[config.mk]
export PLATFORM = ihp-sg13g2
export DESIGN_NAME = gem_rx_writer
export DESIGN_NICKNAME = d
export VERILOG_FILES = /design/src/rtl/gem_rx_pkg.sv /design/src/rtl/gem_rx_byte_packer.sv /design/src/rtl/gem_rx_writer.sv
export SDC_FILE = /design/constraint.sdc
export NUM_CORES = 1
export LEC_CHECK = 0
export BUFFER_PORTS_ARGS = -buffer_cell sg13g2_buf_2
export CELL_PAD_IN_SITES_DETAIL_PLACEMENT = 0
export CELL_PAD_IN_SITES_GLOBAL_PLACEMENT = 2
export CORE_ASPECT_RATIO = 0.75
export CORE_UTILIZATION = 30
export DETAILED_ROUTE_END_ITERATION = 16
export PLACE_DENSITY_LB_ADDON = 0.08
export SYNTH_ARGS = -nofsm -noshare
export SYNTH_HDL_FRONTEND = slang
export SYNTH_SLANG_ARGS = --single-unit
[constraint.sdc]
create_clock -name rx_clock -period 4.4 [get_ports rx_clock]
set_input_delay 0 -clock rx_clock [delete_from_list [all_inputs] [get_ports rx_clock]]
set_output_delay 0 -clock rx_clock [all_outputs]
set_load 0.02 [all_outputs]
[src/rtl/gem_rx_pkg.sv]
// Shared definitions for the GEM RX FIFO writer: status field layout and
// the writer FSM state bundle.
package gem_rx_pkg;

  localparam int STATUS_W         = 45;
  localparam int STATUS_LEN_LSB   = 0;
  localparam int STATUS_ERR_BIT   = 14;
  localparam int STATUS_OVF_BIT   = 15;
  localparam int STATUS_TRUNC_BIT = 16;

  typedef enum logic [1:0] {
    IDLE    = 2'd0,
    PACK    = 2'd1,
    DISCARD = 2'd2,
    FLUSH   = 2'd3
  } rx_state_e;

  // Control state held as one struct so checkers can bind to a single signal.
  typedef struct packed {
    rx_state_e state;
    logic      flush_pend;
    logic      sop_done;
  } rx_ctl_t;

endpackage

[src/rtl/gem_rx_byte_packer.sv]
// Little-endian byte-to-word packer. Presents the word being built (including
// the byte offered this cycle) so the caller can register it on completion.
module gem_rx_byte_packer (
  input  logic        rx_clock,
  input  logic        rx_reset,
  input  logic [7:0]  byte_data,
  input  logic        byte_en,
  input  logic        close,
  output logic [31:0] word,
  output logic        word_full
);

  logic [31:0] data_q;
  logic [1:0]  idx_q;

  always_comb begin
    word = data_q;
    if (byte_en) word[{idx_q, 3'b000} +: 8] = byte_data;
    word_full = byte_en & (idx_q == 2'd3);
  end

  // Unused lanes stay zero because the buffer is cleared whenever a word leaves.
  always_ff @(posedge rx_clock or posedge rx_reset) begin
    if (rx_reset) begin
      data_q <= '0;
      idx_q  <= '0;
    end else if (close || word_full) begin
      data_q <= '0;
      idx_q  <= '0;
    end else if (byte_en) begin
      data_q <= word;
      idx_q  <= idx_q + 2'd1;
    end
  end

endmodule

[src/rtl/gem_rx_writer.sv]
// GEM RX FIFO writer: packs an 8-bit frame stream into 32-bit words with
// sop/eop/status, handling slave overflow, truncation and flush requests.
module gem_rx_writer
  import gem_rx_pkg::*;
#(
  parameter int MAX_FRAME_BYTES = 16383,
  parameter int LEN_W           = 14
) (
  input  logic                rx_clock,
  input  logic                rx_reset,
  input  logic [7:0]          s_tdata,
  input  logic                s_tvalid,
  output logic                s_tready,
  input  logic                s_tlast,
  input  logic                s_tuser,
  input  logic                flush_req,
  output logic                rx_w_wr,
  output logic [31:0]         rx_w_data,
  output logic                rx_w_sop,
  output logic                rx_w_eop,
  output logic [STATUS_W-1:0] rx_w_status,
  output logic                rx_w_err,
  input  logic                rx_w_overflow,
  output logic                rx_w_flush,
  output logic [31:0]         frame_count,
  output logic [31:0]         overflow_count
);

  function automatic logic [STATUS_W-1:0] build_status(
    input logic [LEN_W-1:0] len, input logic in_err, input logic ovf, input logic trunc);
    logic [STATUS_W-1:0] s;
    s = '0;
    s[STATUS_LEN_LSB +: LEN_W] = len;
    s[STATUS_ERR_BIT]          = in_err;
    s[STATUS_OVF_BIT]          = ovf;
    s[STATUS_TRUNC_BIT]        = trunc;
    return s;
  endfunction

  rx_ctl_t             ctl_q, ctl_d;
  rx_state_e           state_d;
  logic                pend_d, sop_done_d, ready_q, ready_d;
  logic                accept, flush_serve, frame_open, trunc, byte_keep;
  logic                is_last, ovf_abort, eop_now, wr_now;
  logic [LEN_W-1:0]    byte_cnt_q, byte_cnt_d, len_now;
  logic [31:0]         word;
  logic                word_full;
  logic                wr_d, sop_d, eop_d, err_d, flush_d;
  logic [31:0]         data_d;
  logic [STATUS_W-1:0] status_d;

  // Handshake: a byte transfers on any cycle where s_tvalid and s_tready are both
  // high. s_tready is registered, except that a flush being served from IDLE
  // withdraws it in the same cycle so no byte slips in ahead of the flush.
  assign flush_serve = (ctl_q.state == IDLE) & (flush_req | ctl_q.flush_pend);
  assign s_tready    = ready_q & ~flush_serve;
  assign accept      = s_tvalid & s_tready;

  assign frame_open = (ctl_q.state == PACK) & ctl_q.sop_done;
  assign trunc      = (ctl_q.state == PACK) & accept & (byte_cnt_q == LEN_W'(MAX_FRAME_BYTES));
  assign byte_keep  = accept & ((ctl_q.state == IDLE) | (ctl_q.state == PACK)) & ~trunc;
  assign is_last    = byte_keep & s_tlast;
  assign ovf_abort  = frame_open & rx_w_overflow;
  assign eop_now    = is_last | trunc | ovf_abort;
  assign wr_now     = word_full | eop_now;
  assign len_now    = byte_cnt_q + LEN_W'(byte_keep);

  gem_rx_byte_packer u_packer (
    .rx_clock  (rx_clock),
    .rx_reset  (rx_reset),
    .byte_data (s_tdata),
    .byte_en   (byte_keep),
    .close     (eop_now),
    .word      (word),
    .word_full (word_full)
  );

  always_comb begin
    state_d = ctl_q.state;
    case (ctl_q.state)
      IDLE: begin
        if (flush_serve) state_d = FLUSH;
        else if (accept && !s_tlast) state_d = PACK;
      end
      PACK: begin
        if (trunc || ovf_abort) state_d = (accept && s_tlast) ? IDLE : DISCARD;
        else if (is_last) state_d = IDLE;
      end
      DISCARD: if (accept && s_tlast) state_d = IDLE;
      FLUSH:   state_d = IDLE;
      default: state_d = IDLE;
    endcase
  end

  always_comb begin
    wr_d       = wr_now;
    data_d     = wr_now ? word : 32'd0;
    sop_d      = wr_now & ~ctl_q.sop_done;
    eop_d      = eop_now;
    status_d   = eop_now ? build_status(len_now, is_last & s_tuser, ovf_abort, trunc) : '0;
    err_d      = eop_now & ((is_last & s_tuser) | ovf_abort | trunc);
    flush_d    = flush_serve;
    byte_cnt_d = eop_now ? '0 : len_now;
    sop_done_d = eop_now ? 1'b0 : (ctl_q.sop_done | wr_now);
    // Requests arriving mid-frame wait for IDLE; repeats collapse into one.
    pend_d     = ((ctl_q.state == PACK) | (ctl_q.state == DISCARD)) &
                 (ctl_q.flush_pend | flush_req);
    ready_d    = (state_d != FLUSH) & ~((state_d == IDLE) & pend_d);
  end

  assign ctl_d = '{state: state_d, flush_pend: pend_d, sop_done: sop_done_d};

  always_ff @(posedge rx_clock or posedge rx_reset) begin
    if (rx_reset) begin
      ctl_q          <= '{state: IDLE, flush_pend: 1'b0, sop_done: 1'b0};
      ready_q        <= 1'b0;
      byte_cnt_q     <= '0;
      rx_w_wr        <= 1'b0;
      rx_w_data      <= '0;
      rx_w_sop       <= 1'b0;
      rx_w_eop       <= 1'b0;
      rx_w_status    <= '0;
      rx_w_err       <= 1'b0;
      rx_w_flush     <= 1'b0;
      frame_count    <= '0;
      overflow_count <= '0;
    end else begin
      ctl_q       <= ctl_d;
      ready_q     <= ready_d;
      byte_cnt_q  <= byte_cnt_d;
      rx_w_wr     <= wr_d;
      rx_w_data   <= data_d;
      rx_w_sop    <= sop_d;
      rx_w_eop    <= eop_d;
      rx_w_status <= status_d;
      rx_w_err    <= err_d;
      rx_w_flush  <= flush_d;
      if (eop_now)   frame_count    <= frame_count + 32'd1;
      if (ovf_abort) overflow_count <= overflow_count + 32'd1;
    end
  end

endmodule

# After elaboration in Yosys (flattened, before gate mapping)
# Cells that the tools add are included.
# Widths: inputs -> output; s select.
[word_totals] register_bits=171 input_bits=15 word_cells=84
[classes] addsub=5 n_eq_ne=6 shift=2 n_mux=17 bitwise_logic=30 n_reduce_logical=8
[ops] op="$mux 32" count=4
[ops] op="$add 32x1->32 const B" count=2
[ops] op="$bwmux 32" count=1
[ops] op="$shift 8x7->32 const A" count=1
[ops] op="$shiftx 8x7->32" count=1
[ops] op="$and 1x1->1" count=17
[ops] op="$mux 17" count=1
[ops] op="$mux 2" count=8
[ops] op="$add 14x1->14" count=1
[ops] op="$eq 14x14->1 const B" count=1
[ops] op="$mux 14" count=1
[ops] op="$or 1x1->1" count=9
[ops] op="$pmux 2 s4" count=1
[ops] op="$neg 5->7" count=1
[ops] op="$eq 2x2->1 const B" count=3
[ops] op="$logic_not 2->1" count=2
[ops] op="$not 1->1" count=4
[ops] op="$add 2x1->2 const B" count=1
[ops] op="$eq 2x1->1 const B" count=1
[ops] op="$logic_and 1x1->1" count=2
[ops] op="$logic_or 1x1->1" count=2
[ops] op="$ne 2x2->1 const B" count=1
[ops] op="$reduce_bool 2->1" count=1
[ops] op="$logic_not 1->1" count=1
[ops] op="$mux 1" count=1

# Logic depth before layout (Yosys ltp)
# Gate-level depths: netlist of the first run.
[logic_depth] word_depth=17 mapped_depth=12

# Cells and area by module
# A second synthesis of the first run with hierarchy kept.
[unflattened] hier_cells=717 hier_area_um2=13783.7
[modules_own_cells] mod="gem_rx_writer" instances=1 cells_each=499 area_per_inst_um2=10449.1
[modules_own_cells] mod="gem_rx_byte_packer" instances=1 cells_each=218 area_per_inst_um2=3334.6

# Worst setup path before layout of the first run
# No wires, ideal clock.
[synth_timing] path_type="register to register" startpoint="register byte_cnt_q[6]" endpoint="register u_packer.data_q[24]" setup_time_ns=0.117 arrival_ns=1.355 path_slack_ns=2.928 stages_incl_launch_ff=13 n_path_buf=6 period_less_slack_ns=1.472 path_cell_list="dfrbpq_1 > and4_1 > buf_2 > and4_1 > buf_8 > nand3_1 > buf_4 > and2_1 > buf_8 > and2_1 > buf_8 > buf_16 > and2_1"
[synth_via] elab_chain_cells=9 word_cells_on_any_way=13 cone_classes="eq/ne (1); mux (3); bitwise (7); reduce/logical (2)"
[synth_rtl] element="from (decl)" line_no="gem_rx_writer.sv:45" text="logic [LEN_W-1:0] byte_cnt_q, byte_cnt_d, len_now;"
[synth_rtl] element="from (signal assigned)" line_no="gem_rx_writer.sv:130" text="byte_cnt_q <= byte_cnt_d;"
[synth_rtl] element="$eq 14x14->1 *" line_no="gem_rx_writer.sv:60" text="assign trunc = (ctl_q.state == PACK) & accept & (byte_cnt_q == LEN_W'(MAX_FRAME_BYTES));"
[synth_rtl] element="$and 1x1->1 *" line_no="gem_rx_writer.sv:60"
[synth_rtl] element="$not 1->1" line_no="gem_rx_writer.sv:61" text="assign byte_keep = accept & ((ctl_q.state == IDLE) | (ctl_q.state == PACK)) & ~trunc;"
[synth_rtl] element="$and 1x1->1" line_no="gem_rx_writer.sv:61"
[synth_rtl] element="$and 1x1->1" line_no="gem_rx_writer.sv:62" text="assign is_last = byte_keep & s_tlast;"
[synth_rtl] element="$or 1x1->1 (2 in a row)" line_no="gem_rx_writer.sv:64" text="assign eop_now = is_last | trunc | ovf_abort;"
[synth_rtl] element="$logic_or 1x1->1" line_no="gem_rx_byte_packer.sv:27" text="end else if (close || word_full) begin"
[synth_rtl] element="$mux 32 / $reduce_bool 2->1 (equally long branches)"
[synth_rtl] element="to (signal assigned)" line_no="gem_rx_byte_packer.sv:31" text="data_q <= word;"
[synth_rtl] element="to (decl)" line_no="gem_rx_byte_packer.sv:13" text="logic [31:0] data_q;"
# Mark *: on every way between the ends. The rest lies on a longest branch, timed or not. The select of a mux whose other input is x is not followed.
# A chain may end at the register's enable or synchronous reset.

# Worst setup path in the final report of the first run
[layout_timing] startpoint="register byte_cnt_q[6]" endpoint="register rx_w_data[16]"
[layout_via] elab_chain_cells=9 word_cells_on_any_way=11 cone_classes="eq/ne (1); mux (2); bitwise (8)"
[layout_rtl] element="$eq 14x14->1 *" line_no="gem_rx_writer.sv:60"
[layout_rtl] element="$and 1x1->1 *" line_no="gem_rx_writer.sv:60"
[layout_rtl] element="$not 1->1" line_no="gem_rx_writer.sv:61"
[layout_rtl] element="$and 1x1->1" line_no="gem_rx_writer.sv:61"
[layout_rtl] element="$and 1x1->1" line_no="gem_rx_writer.sv:62"
[layout_rtl] element="$or 1x1->1 (2 in a row)" line_no="gem_rx_writer.sv:64"
[layout_rtl] element="$or 1x1->1" line_no="gem_rx_writer.sv:65" text="assign wr_now = word_full | eop_now;"
[layout_rtl] element="$mux 32 *" line_no="gem_rx_writer.sv:97" text="data_d = wr_now ? word : 32'd0;"
[layout_rtl] element="named net data_d[16]" line_no="gem_rx_writer.sv:49" text="logic [31:0] data_d;"
[layout_rtl] element="to (signal assigned)" line_no="gem_rx_writer.sv:132" text="rx_w_data <= data_d;"
[layout_rtl] element="to (decl)" line_no="gem_rx_writer.sv:18" text="output logic [31:0] rx_w_data,"
# Mark *: on every way through the listed nets, which the timed path passes. The rest lies on a longest branch.

==> metrics.log, run 1 <==
INFO  metric max_slew_margin_vs_limit = 81.2%
INFO  metric cts-root-to-sink-buffers = 3
INFO  metric finalCoreUtilization = between 30% and 40%
INFO  metric layout.nets = 934
INFO  metric final_area = 16,700 sq um
INFO  metric global_route.overflow_total = 0
INFO  metric hold_end = rx_w_data[4]
INFO  metric worst_ep_required_time = 4.64 ns
INFO  metric total_leakage_power = 1870 nW
INFO  metric synthesis.area_per_instance = 19.8 sq um
INFO  metric row_count = 48
INFO  metric grt_start_max_net_pins = 17
INFO  metric post-layout-total-power = approximately 4.6 mW
INFO  metric reg2reg_setup_slack = 2.03 ns
INFO  metric tritoncts_num_sinks = 171
INFO  metric drt-total-wl = ~28,000 um
INFO  metric hold_removal_path_class = in -> reg
INFO  metric final.period_utilization = between 50 and 60%
INFO  metric postSynthRegisterBits = 171
INFO  metric place_area = 14,900 sq um
INFO  metric chipHeight = between 200 and 250 um
INFO  metric floorplan.die.width = about 280 um
INFO  metric post_synth_instance_area = 13,900 sq um
INFO  metric yosys.area_share.xor_xnor = 8.14%
INFO  metric design.portCount = 162
INFO  metric detail_route.drc_violations = 0
INFO  metric maxSlewViolCount = 0
INFO  metric setup_viol = 0
INFO  metric vias_per_cell = 5.68
INFO  metric dpl_worst_slack = 2.03 ns
INFO  metric ys_seq_area_share = around 60%
INFO  metric max-vdd-ir-drop = ~4.9 mV
INFO  metric hpwlAfterDp = 21,400 um
INFO  metric numPortBuffers = 133
INFO  metric grt_use_total = 5.92%
INFO  metric post_drt_wl_per_cell = 30.1 um
INFO  metric timing.critical_path.arrival = 2.60 ns
INFO  metric cts_resized = 0
INFO  metric cts_buffers = 49
INFO  metric setup_total_negative_slack = 0 ns
INFO  metric first_global_vias = between 5,000 and 6,000
INFO  metric start_util = 30.9%
INFO  metric overall_via_count_from_detail_route = 5,270
INFO  metric drt_first_iter_violations = around 140
INFO  metric htree_levels = 5
INFO  metric setup.worst_path.end_class = flop
INFO  metric status = finished, violations left
INFO  metric antennaDiodeCount = 0
INFO  metric clk_pin_slew_worst_paths = 0.03 ns
INFO  metric dominant_combinational_cell_family_by_area_after_synthesis = simple AND/OR/NAND/NOR gates
INFO  metric postRouteAntennaNets = 0
INFO  metric r2r.worst_path.cells = 9
INFO  metric fin_crit = 2.37 ns
INFO  metric worst_r2r_src = byte_cnt_q[6]
INFO  metric drv_fanout = 1
INFO  metric synthDistinctLibCells = 35
INFO  metric timing.final.ws_setup = 2.03 ns
INFO  metric yosysWarnings = 1
INFO  metric cp-start-kind = flop
INFO  metric synth-compound-area-share = 6.64%
INFO  metric ws_path_type = reg -> reg
INFO  metric critical_path_peak_fanout = 8
INFO  metric min_path_cells = 4
INFO  metric place.detailed.instances = 852
INFO  metric drive_above_1_share = 23.6%
INFO  metric grt_first_pass_wirelength = 42,600 um
INFO  metric drt_first_pass_iters = 4
INFO  metric placeableCoreArea = 45,000 sq um
INFO  metric unrepaired_setup_endpoints_after_global_routing = no
INFO  metric final.hold.worst_slack = roughly 0.23 ns
INFO  metric finish.cell_count_without_fillers = 928
INFO  metric tritoncts = built
INFO  metric routabilityCongestion = 0.494
INFO  metric yosys.area_share.simple = 17.9%
INFO  metric crit-reg2reg-capture = rx_w_data[16]
INFO  metric power.density = 276 nW/um^2
INFO  metric clock-skew-final = 0.00710 ns
INFO  metric violated_checks = fanout limit
INFO  metric clk_root_buffer_cell = buf_8
INFO  metric timing_worst_slew_pin_value = 0.470 ns
INFO  metric final_hold_viol_count = 0
INFO  metric grt_antenna_before_repair = 0
INFO  metric max_clock_freq = 422 MHz
INFO  metric clk_latency = ~0.37 ns
INFO  metric max_cap_viol_count = 0
INFO  metric flow.area_growth_from_synthesis = 20.1%
INFO  metric fp.dieArea = 62,800 sq um
INFO  metric yosys-mux-area-fraction = 0%
INFO  metric beginning_of_the_worst_hold_path = s_tdata[4]
INFO  metric n_tap_cell = 0
INFO  metric synthCells = 703
-- sequential cells by signal, summed over array words and instances, names as in the netlist --
signal and cells:
rx_w_err 1, byte_cnt_q 14, rx_w_data 32, ctl_q 4, rx_w_eop 1, rx_w_sop 1
u_packer.data_q 32, ready_q 1, frame_count 32, rx_w_wr 1, rx_w_flush 1, overflow_count 32
u_packer.idx_q 2, rx_w_status 17
-- where the power goes --
| group | total (mW) | switching (mW) | internal (mW) |
|---|---|---|---|
| combinational | 0.527 | 0.333 | 0.194 |
| sequential | 2.49 | 0.102 | 2.38 |
| clock | 1.60 | 0.511 | 1.09 |
-- metal layers --
metal | wire [um] | vias up | global-route usage (%)
Metal2 | 14200 | 2401 | 13.4
Metal5 | 0 | - | 0
Metal1 | - | 2849 | -
Metal3 | 13600 | 20 | 10.5
Metal4 | 100 | 0 | 0
-- cell families (layout without fill, tap and decap cells) --
kind of cell	count (synthesis)	count (layout)
simple gates	280	280
other cells	1	28
compound gates	81	81
xor+xnor	78	78
buf+inv	92	290
flops	171	171
-- cells in the mapped netlist (all sizes together) --
cell	n	area (sq um)
and2	29	263
xnor2	54	784
a21o	9	114
nor3	22	221
nand2	94	686
a21oi	50	595
nand3	31	281
nand4	23	250
a22oi	8	86.8
nor2	46	341
nor2b	8	76.2
and3	10	127
nand3b	1	12.7
xor2	24	348
tielo	1	7.26
dfrbpq	171	8380
and4	9	131
or2	3	29.0
o21ai	14	127
or3	1	12.7
buf	67	842
nor4	2	43.5
nand2b	1	9.07
inv	25	149
-- placed cells by master, fill, tap and decap left out, types with 9 or more instances in the layout --
master         count
buf_2            133
and2_1            29
nand3_1           31
nand4_1           23
a21o_1             9
xnor2_1           54
buf_8             33
dlygate4sd3_1     16
a21oi_2           26
dfrbpq_1         171
and3_1            10
nand2_1           93
o21ai_1           14
a21oi_1           24
tielo             28
buf_16            16
inv_1             35
nor2_1            44
xor2_1            24
buf_1             56
and4_1             9
nor3_1            19
-- worst max path at each step --
stage,from,end,slack (ns)
2_1_floorplan,rx_reset,byte_cnt_q[0],1.29
3_3_place_gp,byte_cnt_q[6],rx_w_data[8],2.14
3_5_place_dp,byte_cnt_q[6],rx_w_data[8],2.03
4_1_cts,byte_cnt_q[6],rx_w_data[16],2.03
5_1_grt,byte_cnt_q[6],rx_w_data[16],1.85
6_report,byte_cnt_q[6],rx_w_data[16],2.03
-- timing repair --
item / in CTS / in global routing
setup buffers: 0 / 0
hold endpoints to repair: 59 / 0
hold buffers: 16 / 0
-- critical path, stage by stage, from the launching register on --
cell and delay, ns:
dfrbpq_1 0.23, and4_1 0.24, and4_1 0.25, nand3_1 0.26, and2_1 0.26, and2_1 0.23
buf_1 0.19, buf_1 0.22, buf_1 0.26, a21oi_2 0.10
-- final cells by class --
| class | count | area, sq um |
|---|---|---|
| inverters | 25 | 149 |
| clock inverters | 11 | 59.9 |
| tie cells | 28 | 203 |
| flip-flops and latches | 171 | 8380 |
| clock buffers | 49 | 1500 |
| multi-input cells | 439 | 4540 |
| fillers | 2840 | 28300 |
| repair buffers | 205 | 1870 |
Note: power is estimated with default switching activity, not from simulation.
==> inputs of run 2 (changes only) <==
- ABC_AREA: default -> 1
- clock period: 4.4 -> 2.3 ns (I/O delays scaled with it)
==> run 2 against run 1 <==
Net effect: the run still ends with fanout limit unresolved; synthesized area down 8.2%; clock-buffer cell count unchanged; sequential cell count unchanged; critical path depth up 6; total power up 90%; synthesized cell count down 3.8%; maximum frequency up 13%; cell count up 1.2%; clock power up 90%; non-clock buffer count up 19; final area down 2.8%; largest power group unchanged.
==> metrics.log, run 2 <==
INFO  metric violated_checks = fanout limit
INFO  metric wl_metal3 = 11,600 um
INFO  metric global_route.overflow_total = 0
INFO  metric netlist.top_cell.by_area = dfrbpq_1
INFO  metric crit_start = overflow_count[2]
INFO  metric detail_route.drc_violations = 0
INFO  metric tritoncts = built
INFO  metric cpLargestDelayFamily = simple AND/OR/NAND/NOR gates
INFO  metric vias_per_cell = 5.35
INFO  metric hpwlAfterDp = 19,400 um
INFO  metric power.sequential.fraction = 53.4%
INFO  metric synth_top_cell_area_share = 65.6%
INFO  metric synth.area.top_cells = dfrbpq_1 66%, nor2_1 7.1%, xnor2_1 5.0%, buf_1 2.7%, inv_1 2.7%
INFO  metric max_slew_margin_vs_limit = 87.7%
INFO  metric fp.dieArea = ~58,000 sq um
INFO  metric maxSlewViolCount = 0
INFO  metric drt_first_iter_violations = approximately 160
INFO  metric max-vdd-ir-drop = 6.10 mV
INFO  metric most-common-layout-cells = 170 x dfrbpq_1, 139 x buf_2, 124 x nor2_1
INFO  metric cp-start-kind = flop
INFO  metric finalCoreUtilization = 39.3%
INFO  metric setup.worst_path.end_class = flop
INFO  metric power.density = 541 nW/um^2
INFO  metric synthesis.area_per_instance = about 19 sq um
INFO  metric final.period_utilization = between 90% and 100%
INFO  metric htree_levels = 5
INFO  metric timing.final.ws_setup = 0.203 ns
INFO  metric routabilityCongestion = 0.515
INFO  metric start_util = 30.9%
INFO  metric grt_start_max_net_pins = 17
INFO  metric clk_pin_slew_worst_paths = 0.03 ns
INFO  metric numPortBuffers = roughly 130
INFO  metric tritoncts_num_sinks = 171
INFO  metric place_area = around 14,000 sq um
INFO  metric ws_path_type = reg -> reg
INFO  metric clkPwrFrac = a little over a third
INFO  metric postRouteAntennaNets = 0
INFO  metric synth_common_cells = 171 x dfrbpq_1, 125 x nor2_1, 63 x inv_1
INFO  metric cpPeakStageDelay = 0.21 ns
INFO  metric total_switching_power = 1.75 mW
INFO  metric routed_length_on_metal4 = 28 um
INFO  metric max_cap_viol_count = 0
INFO  metric n_tap_cell = 0
INFO  metric grt_antenna_before_repair = 0
INFO  metric yosysWarnings = 1
INFO  metric cts_buffers = 49
INFO  metric final_area = 16,200 sq um
INFO  metric worst_r2r_src = overflow_count[2]
INFO  metric clock-skew-final = 0.00706 ns
INFO  metric postSynthRegisterBits = 171
INFO  metric hold_removal_path_class = in -> reg
INFO  metric final.hold.worst_slack = 0.0142 ns
INFO  metric drt-total-wl = ~26,000 um
INFO  metric status = finished, violations left
INFO  metric clk_root_buffer_cell = buf_8
INFO  metric crit_slowest_cell = nand4_1
INFO  metric timing_worst_slew_pin_value = 0.308 ns
INFO  metric timing.critical_path.arrival = 2.34 ns
INFO  metric synthDistinctLibCells = 26
INFO  metric post_synth_instance_area = 12,800 sq um
INFO  metric overall_via_count_from_detail_route = 5,028
INFO  metric power_frac_comb = 12.0%
INFO  metric power.switching_fraction = between 10% and 20%
INFO  metric final_hold_viol_count = 0
INFO  metric internal_power = 7.03 mW
INFO  metric crit_path_cell_trace = nand3_1 -> nor2_1 -> nand4_1 -> buf_2 -> nor3_2 -> nand4_1 -> buf_2 -> nor3_2 -> nand4_1 -> nor3_2 -> nand4_1 -> buf_2 -> nor3_2 -> nand3_1 -> nand2_1
INFO  metric dpl_worst_slack = 0.0185 ns
INFO  metric cts-root-to-sink-buffers = 3
INFO  metric clk_latency = 0.37 ns
INFO  metric wirelength_metal2 = 14,200 um
INFO  metric floorplan.die.width = 273 um
INFO  metric design.portCount = around 160
INFO  metric beginning_of_the_worst_hold_path = rx_w_overflow
INFO  metric ys_seq_area_share = 65.6%
INFO  metric flow.area_growth_from_synthesis = 27.1%
INFO  metric total_leakage_power = 1660 nW
INFO  metric layout.nets = 945
INFO  metric grt_use_total = 5.79%
INFO  metric grt_first_pass_wirelength = a little under 40,000 um
INFO  metric ys_dominant_reg_cell = dfrbpq_1
INFO  metric critical_path_peak_fanout = 4
INFO  metric antennaDiodeCount = 0
INFO  metric row_count = between 40 and 50
INFO  metric post_drt_wl_per_cell = 27.5 um
INFO  metric synthCells = 676
INFO  metric first_global_vias = around 5,600
INFO  metric synthMostInstantiatedCell = dfrbpq_1
INFO  metric drv_fanout = 1
INFO  metric mostFrequentLayoutCell = dfrbpq_1
INFO  metric timing.critical_path.buf_inv = 3
INFO  metric drt_first_pass_iters = 6
INFO  metric drive_above_1_share = ~22%
INFO  metric max_clock_freq = 477 MHz
INFO  metric placeableCoreArea = slightly above 40,000 sq um
INFO  metric setup_viol = 0
INFO  metric fin_crit = 2.10 ns
INFO  metric worst_ep_required_time = 2.54 ns
INFO  metric chipHeight = 214 um
## run 2: cell types whose count changed in the layout (fill, tap and decap cells not counted), sizes merged, moves of 14 or more
cell / delta
nor2: +79
nand2: -51
inv: +39
a21oi: -34
nand2b: +28
and2: -26
buf: +22
o21ai: +17
nand4: -14
## run 2: layout make-up
type | instances | area, sq um
Timing Repair Buffer | 224 | 2000
Fill cell | 2592 | 25100
Tie cell | 28 | 203
Inverter | 64 | 352
Clock inverter | 11 | 59.9
Sequential cell | 171 | 8380
Clock buffer | 49 | 1500
Multi-Input combinational cell | 392 | 3740
## run 2: cells by family (layout without fill, tap and decap cells)
logic type      after synthesis  in the layout  synth area share, %
compound gates               55             55                 4.12
xor+xnor                     61             61                 6.93
buf+inv                     112            348                 5.47
flops                       171            171                 65.6
other cells                   1             28               0.0568
simple gates                276            276                 17.8
## run 2: power by group through the flow
| stage | sequential (mW) | combinational [mW] | clock [mW] |
|---|---|---|---|
| 3_3_place_gp | 4.71 | 1.05 | 0 |
| 4_1_cts | 4.69 | 1.07 | 3.10 |
| 3_5_place_dp | 4.72 | 1.05 | 0 |
| 6_report | 4.68 | 1.05 | 3.04 |
| 5_1_grt | 4.71 | 1.19 | 3.23 |
| 2_1_floorplan | 4.80 | 0.573 | 0 |
## run 2: timing repair
item                                    CTS  global route
gates resized for setup                   0            14
endpoints found under the setup margin    0            21
setup buffers                             0            13
endpoints found under the hold margin    64             0
hold buffers                             13             0
## run 2: final timing paths
path,cells after the start,end,slack (ns)
min in group asynchronous,3,rx_w_data[1],0.13
hold / removal,4,overflow_count[30],0.01
hold reg to reg,2,u_packer.data_q[26],0.27
setup / recovery,15,overflow_count[31],0.20
setup reg to reg,15,overflow_count[31],0.20
max in group asynchronous,5,u_packer.data_q[17],1.61
## run 2: stage by stage
step	cells	TNS, ns	power [mW]
6_report	939	0	8.78
3_3_place_gp	853	0	5.76
5_1_grt	939	-0.00621	9.14
2_1_floorplan	703	0	5.37
3_5_place_dp	853	0	5.77
4_1_cts	926	0	8.86
## run 2: routing by layer
metal,vias up,track usage (%),part of all wire [%]
Metal4,0,0,0.11
Metal2,2288,13.7,55
Metal5,-,0,0
Metal1,2734,-,-
Metal3,6,9.77,45
## run 2: worst register-to-register path: stages, from the launching register on
cell and delay, ns:
dfrbpq_1 0.20, nand3_1 0.14, nor2_1 0.09, nand4_1 0.09
buf_2 0.11, nor3_2 0.11, nand4_1 0.12, buf_2 0.11
nor3_2 0.12, nand4_1 0.21, nor3_2 0.16, nand4_1 0.14
buf_2 0.12, nor3_2 0.12, nand3_1 0.10, nand2_1 0.05
==> inputs of run 3 (changes only) <==
- GPL_TIMING_DRIVEN: default -> 0
==> run 3 against run 2 <==
Net effect: the flow still finishes with violations (fanout limit); via count is 1.1% higher; register-to-register slack hardly changed; combinational power is 6% higher; sequential power hardly changed; non-clock buffer count is 46 higher.
==> metrics.log, run 3 (synthesized netlist as in run 2, its figures left out) <==
INFO  metric status = finished, violations left
INFO  metric violated_checks = fanout limit
INFO  metric drive_above_1_share = 22.1%
INFO  metric floorplan.die.width = approximately 270 um
INFO  metric max-vdd-ir-drop = approximately 22 mV
INFO  metric finish.cell_count_without_fillers = approximately 1,000
INFO  metric vias_per_cell = approximately 5.2
INFO  metric overall_via_count_from_detail_route = 5,081
INFO  metric tritoncts = built
INFO  metric cts-root-to-sink-buffers = 3
INFO  metric grt_first_pass_wirelength = 40,100 um
INFO  metric post-layout-total-power = 8.85 mW
INFO  metric routabilityCongestion = 0.512
INFO  metric placeableCoreArea = 41,300 sq um
INFO  metric timing.critical_path.arrival = 2.34 ns
INFO  metric cts_buffers = around 50
INFO  metric setup_viol = 0
INFO  metric tritoncts_num_sinks = 171
INFO  metric grt_start_max_net_pins = 17
INFO  metric maxSlewViolCount = 0
INFO  metric flow.area_growth_from_synthesis = 30.1%
INFO  metric hpwlAfterDp = 20,200 um
INFO  metric clk_latency = 0.37 ns
INFO  metric drt-total-wl = 26,900 um
INFO  metric clk_pin_slew_worst_paths = 0.03 ns
INFO  metric clock-skew-final = approximately 0.0073 ns
INFO  metric clk_root_buffer_cell = buf_8
INFO  metric cp-start-kind = flop
INFO  metric numPortBuffers = 133
INFO  metric htree_levels = 5
INFO  metric setup.worst_path.end_class = flop
INFO  metric power.density = 533 nW/um^2
INFO  metric grt_use_total = under 10%
INFO  metric post_drt_wl_per_cell = between 20 and 30 um
INFO  metric max_cap_viol_count = 0
INFO  metric row_count = 46
INFO  metric mostFrequentLayoutCell = dfrbpq_1
INFO  metric max_clock_freq = 477 MHz
INFO  metric timing_worst_slew_pin_value = 0.291 ns
INFO  metric n_tap_cell = 0
INFO  metric drt_first_iter_violations = 154
INFO  metric fp.dieArea = between 50,000 and 60,000 sq um
INFO  metric detail_route.drc_violations = 0
INFO  metric antennaDiodeCount = 0
INFO  metric layout.nets = roughly 990
INFO  metric place.detailed.instances = 883
INFO  metric postRouteAntennaNets = 0
INFO  metric global_route.overflow_total = 0
INFO  metric finalCoreUtilization = 40.2%
INFO  metric unrepaired_setup_endpoints_after_global_routing = yes
INFO  metric first_global_vias = 5,663
INFO  metric final.period_utilization = 91.1%
INFO  metric grt_antenna_before_repair = 0
INFO  metric chipHeight = 214 um
INFO  metric final_hold_viol_count = 0
INFO  metric max_slew_margin_vs_limit = slightly below 90%
INFO  metric fin_crit = approximately 2.1 ns
INFO  metric drv_fanout = 1
INFO  metric worst_ep_required_time = between 2 and 3 ns
INFO  metric ws_path_type = reg -> reg
INFO  metric most-common-layout-cells = 166 x dfrbpq_1, 137 x buf_2, 119 x nor2_1
INFO  metric critical_path_peak_fanout = 3
INFO  metric start_util = 30.9%
INFO  metric design.portCount = 162
INFO  metric total_leakage_power = 1630 nW
INFO  metric drt_first_pass_iters = 4
INFO  metric hold_removal_path_class = in -> async
run 3: worst paths after layout:
path | slack, ns | start | to | cells past startpoint
min in group rx_clock | 0.21 | s_tuser | rx_w_err | 4
max in group asynchronous | 1.67 | rx_reset | overflow_count[30] | 5
min | 0.08 | rx_reset | overflow_count[23] | 3
min reg2reg | 0.27 | u_packer.data_q[28] | u_packer.data_q[28] | 2
max | 0.20 | overflow_count[1] | overflow_count[31] | 14
max reg2reg | 0.20 | overflow_count[1] | overflow_count[31] | 14
run 3: worst max-delay path, cell delays in order, from the launching register on:
cell	delay, ns
dfrbpq_2	0.19
nand3_1	0.11
nor2_1	0.08
nand4_1	0.20
nor3_2	0.16
nand4_1	0.13
buf_2	0.11
nor3_2	0.12
nand4_1	0.18
nor3_2	0.18
nand4_1	0.12
buf_2	0.11
nor3_2	0.14
nand3_1	0.11
nand2_1	0.04
run 3: final cells by class:
cell class                 count  area, sq um
inverter                      64          354
fill                        2596        24700
timing repair buffer         222         2000
clock buffer                  49         1500
clock inverter                11         59.9
buffer                        48          350
multi-input combinational    392         3760
sequential                   171         8390
tie                           28          203
run 3: metrics by stage:
stage | cell area, sq um | setup TNS (ns) | setup slack (ns) | hold WS [ns]
after floorplan | 13000 | 0 | 0.320 | 0.0986
after global placement | 14200 | -25.64 | -0.300 | 0.186
after detailed placement | 14500 | -15.07 | -0.435 | 0.189
after CTS | 16400 | 0 | 0.0108 | 0.0851
after global routing | 16600 | -0.0683 | -0.0406 | 0.104
final | 16600 | 0 | 0.204 | 0.0769
run 3: layer usage:
| metal | wire length, um | part of all wire (%) | track usage [%] | vias up |
|---|---|---|---|---|
| Metal1 | - | - | - | 2814 |
| Metal2 | 14800 | 55 | 14.6 | 2251 |
| Metal3 | 12000 | 45 | 10.0 | 16 |
| Metal4 | 99 | 0.37 | 0 | 0 |
| Metal5 | 0 | 0 | 0 | - |
run 3: what timing repair did:
| item | in CTS | in global routing |
|---|---|---|
| gates resized for setup | 5 | 19 |
| pin swaps | 4 | 16 |
| hold endpoints to repair | 67 | 0 |
| setup endpoints to repair | 94 | 49 |
| setup buffers | 6 | 22 |
| gates cloned | 0 | 0 |
| hold buffers | 14 | 0 |
run 3: power by group:
part / internal (mW) / switching [mW] / total, mW
logic: 0.407 / 0.708 / 1.11
clock network: 2.08 / 0.976 / 3.05
registers: 4.58 / 0.107 / 4.68
total: 7.06 / 1.79 / 8.85
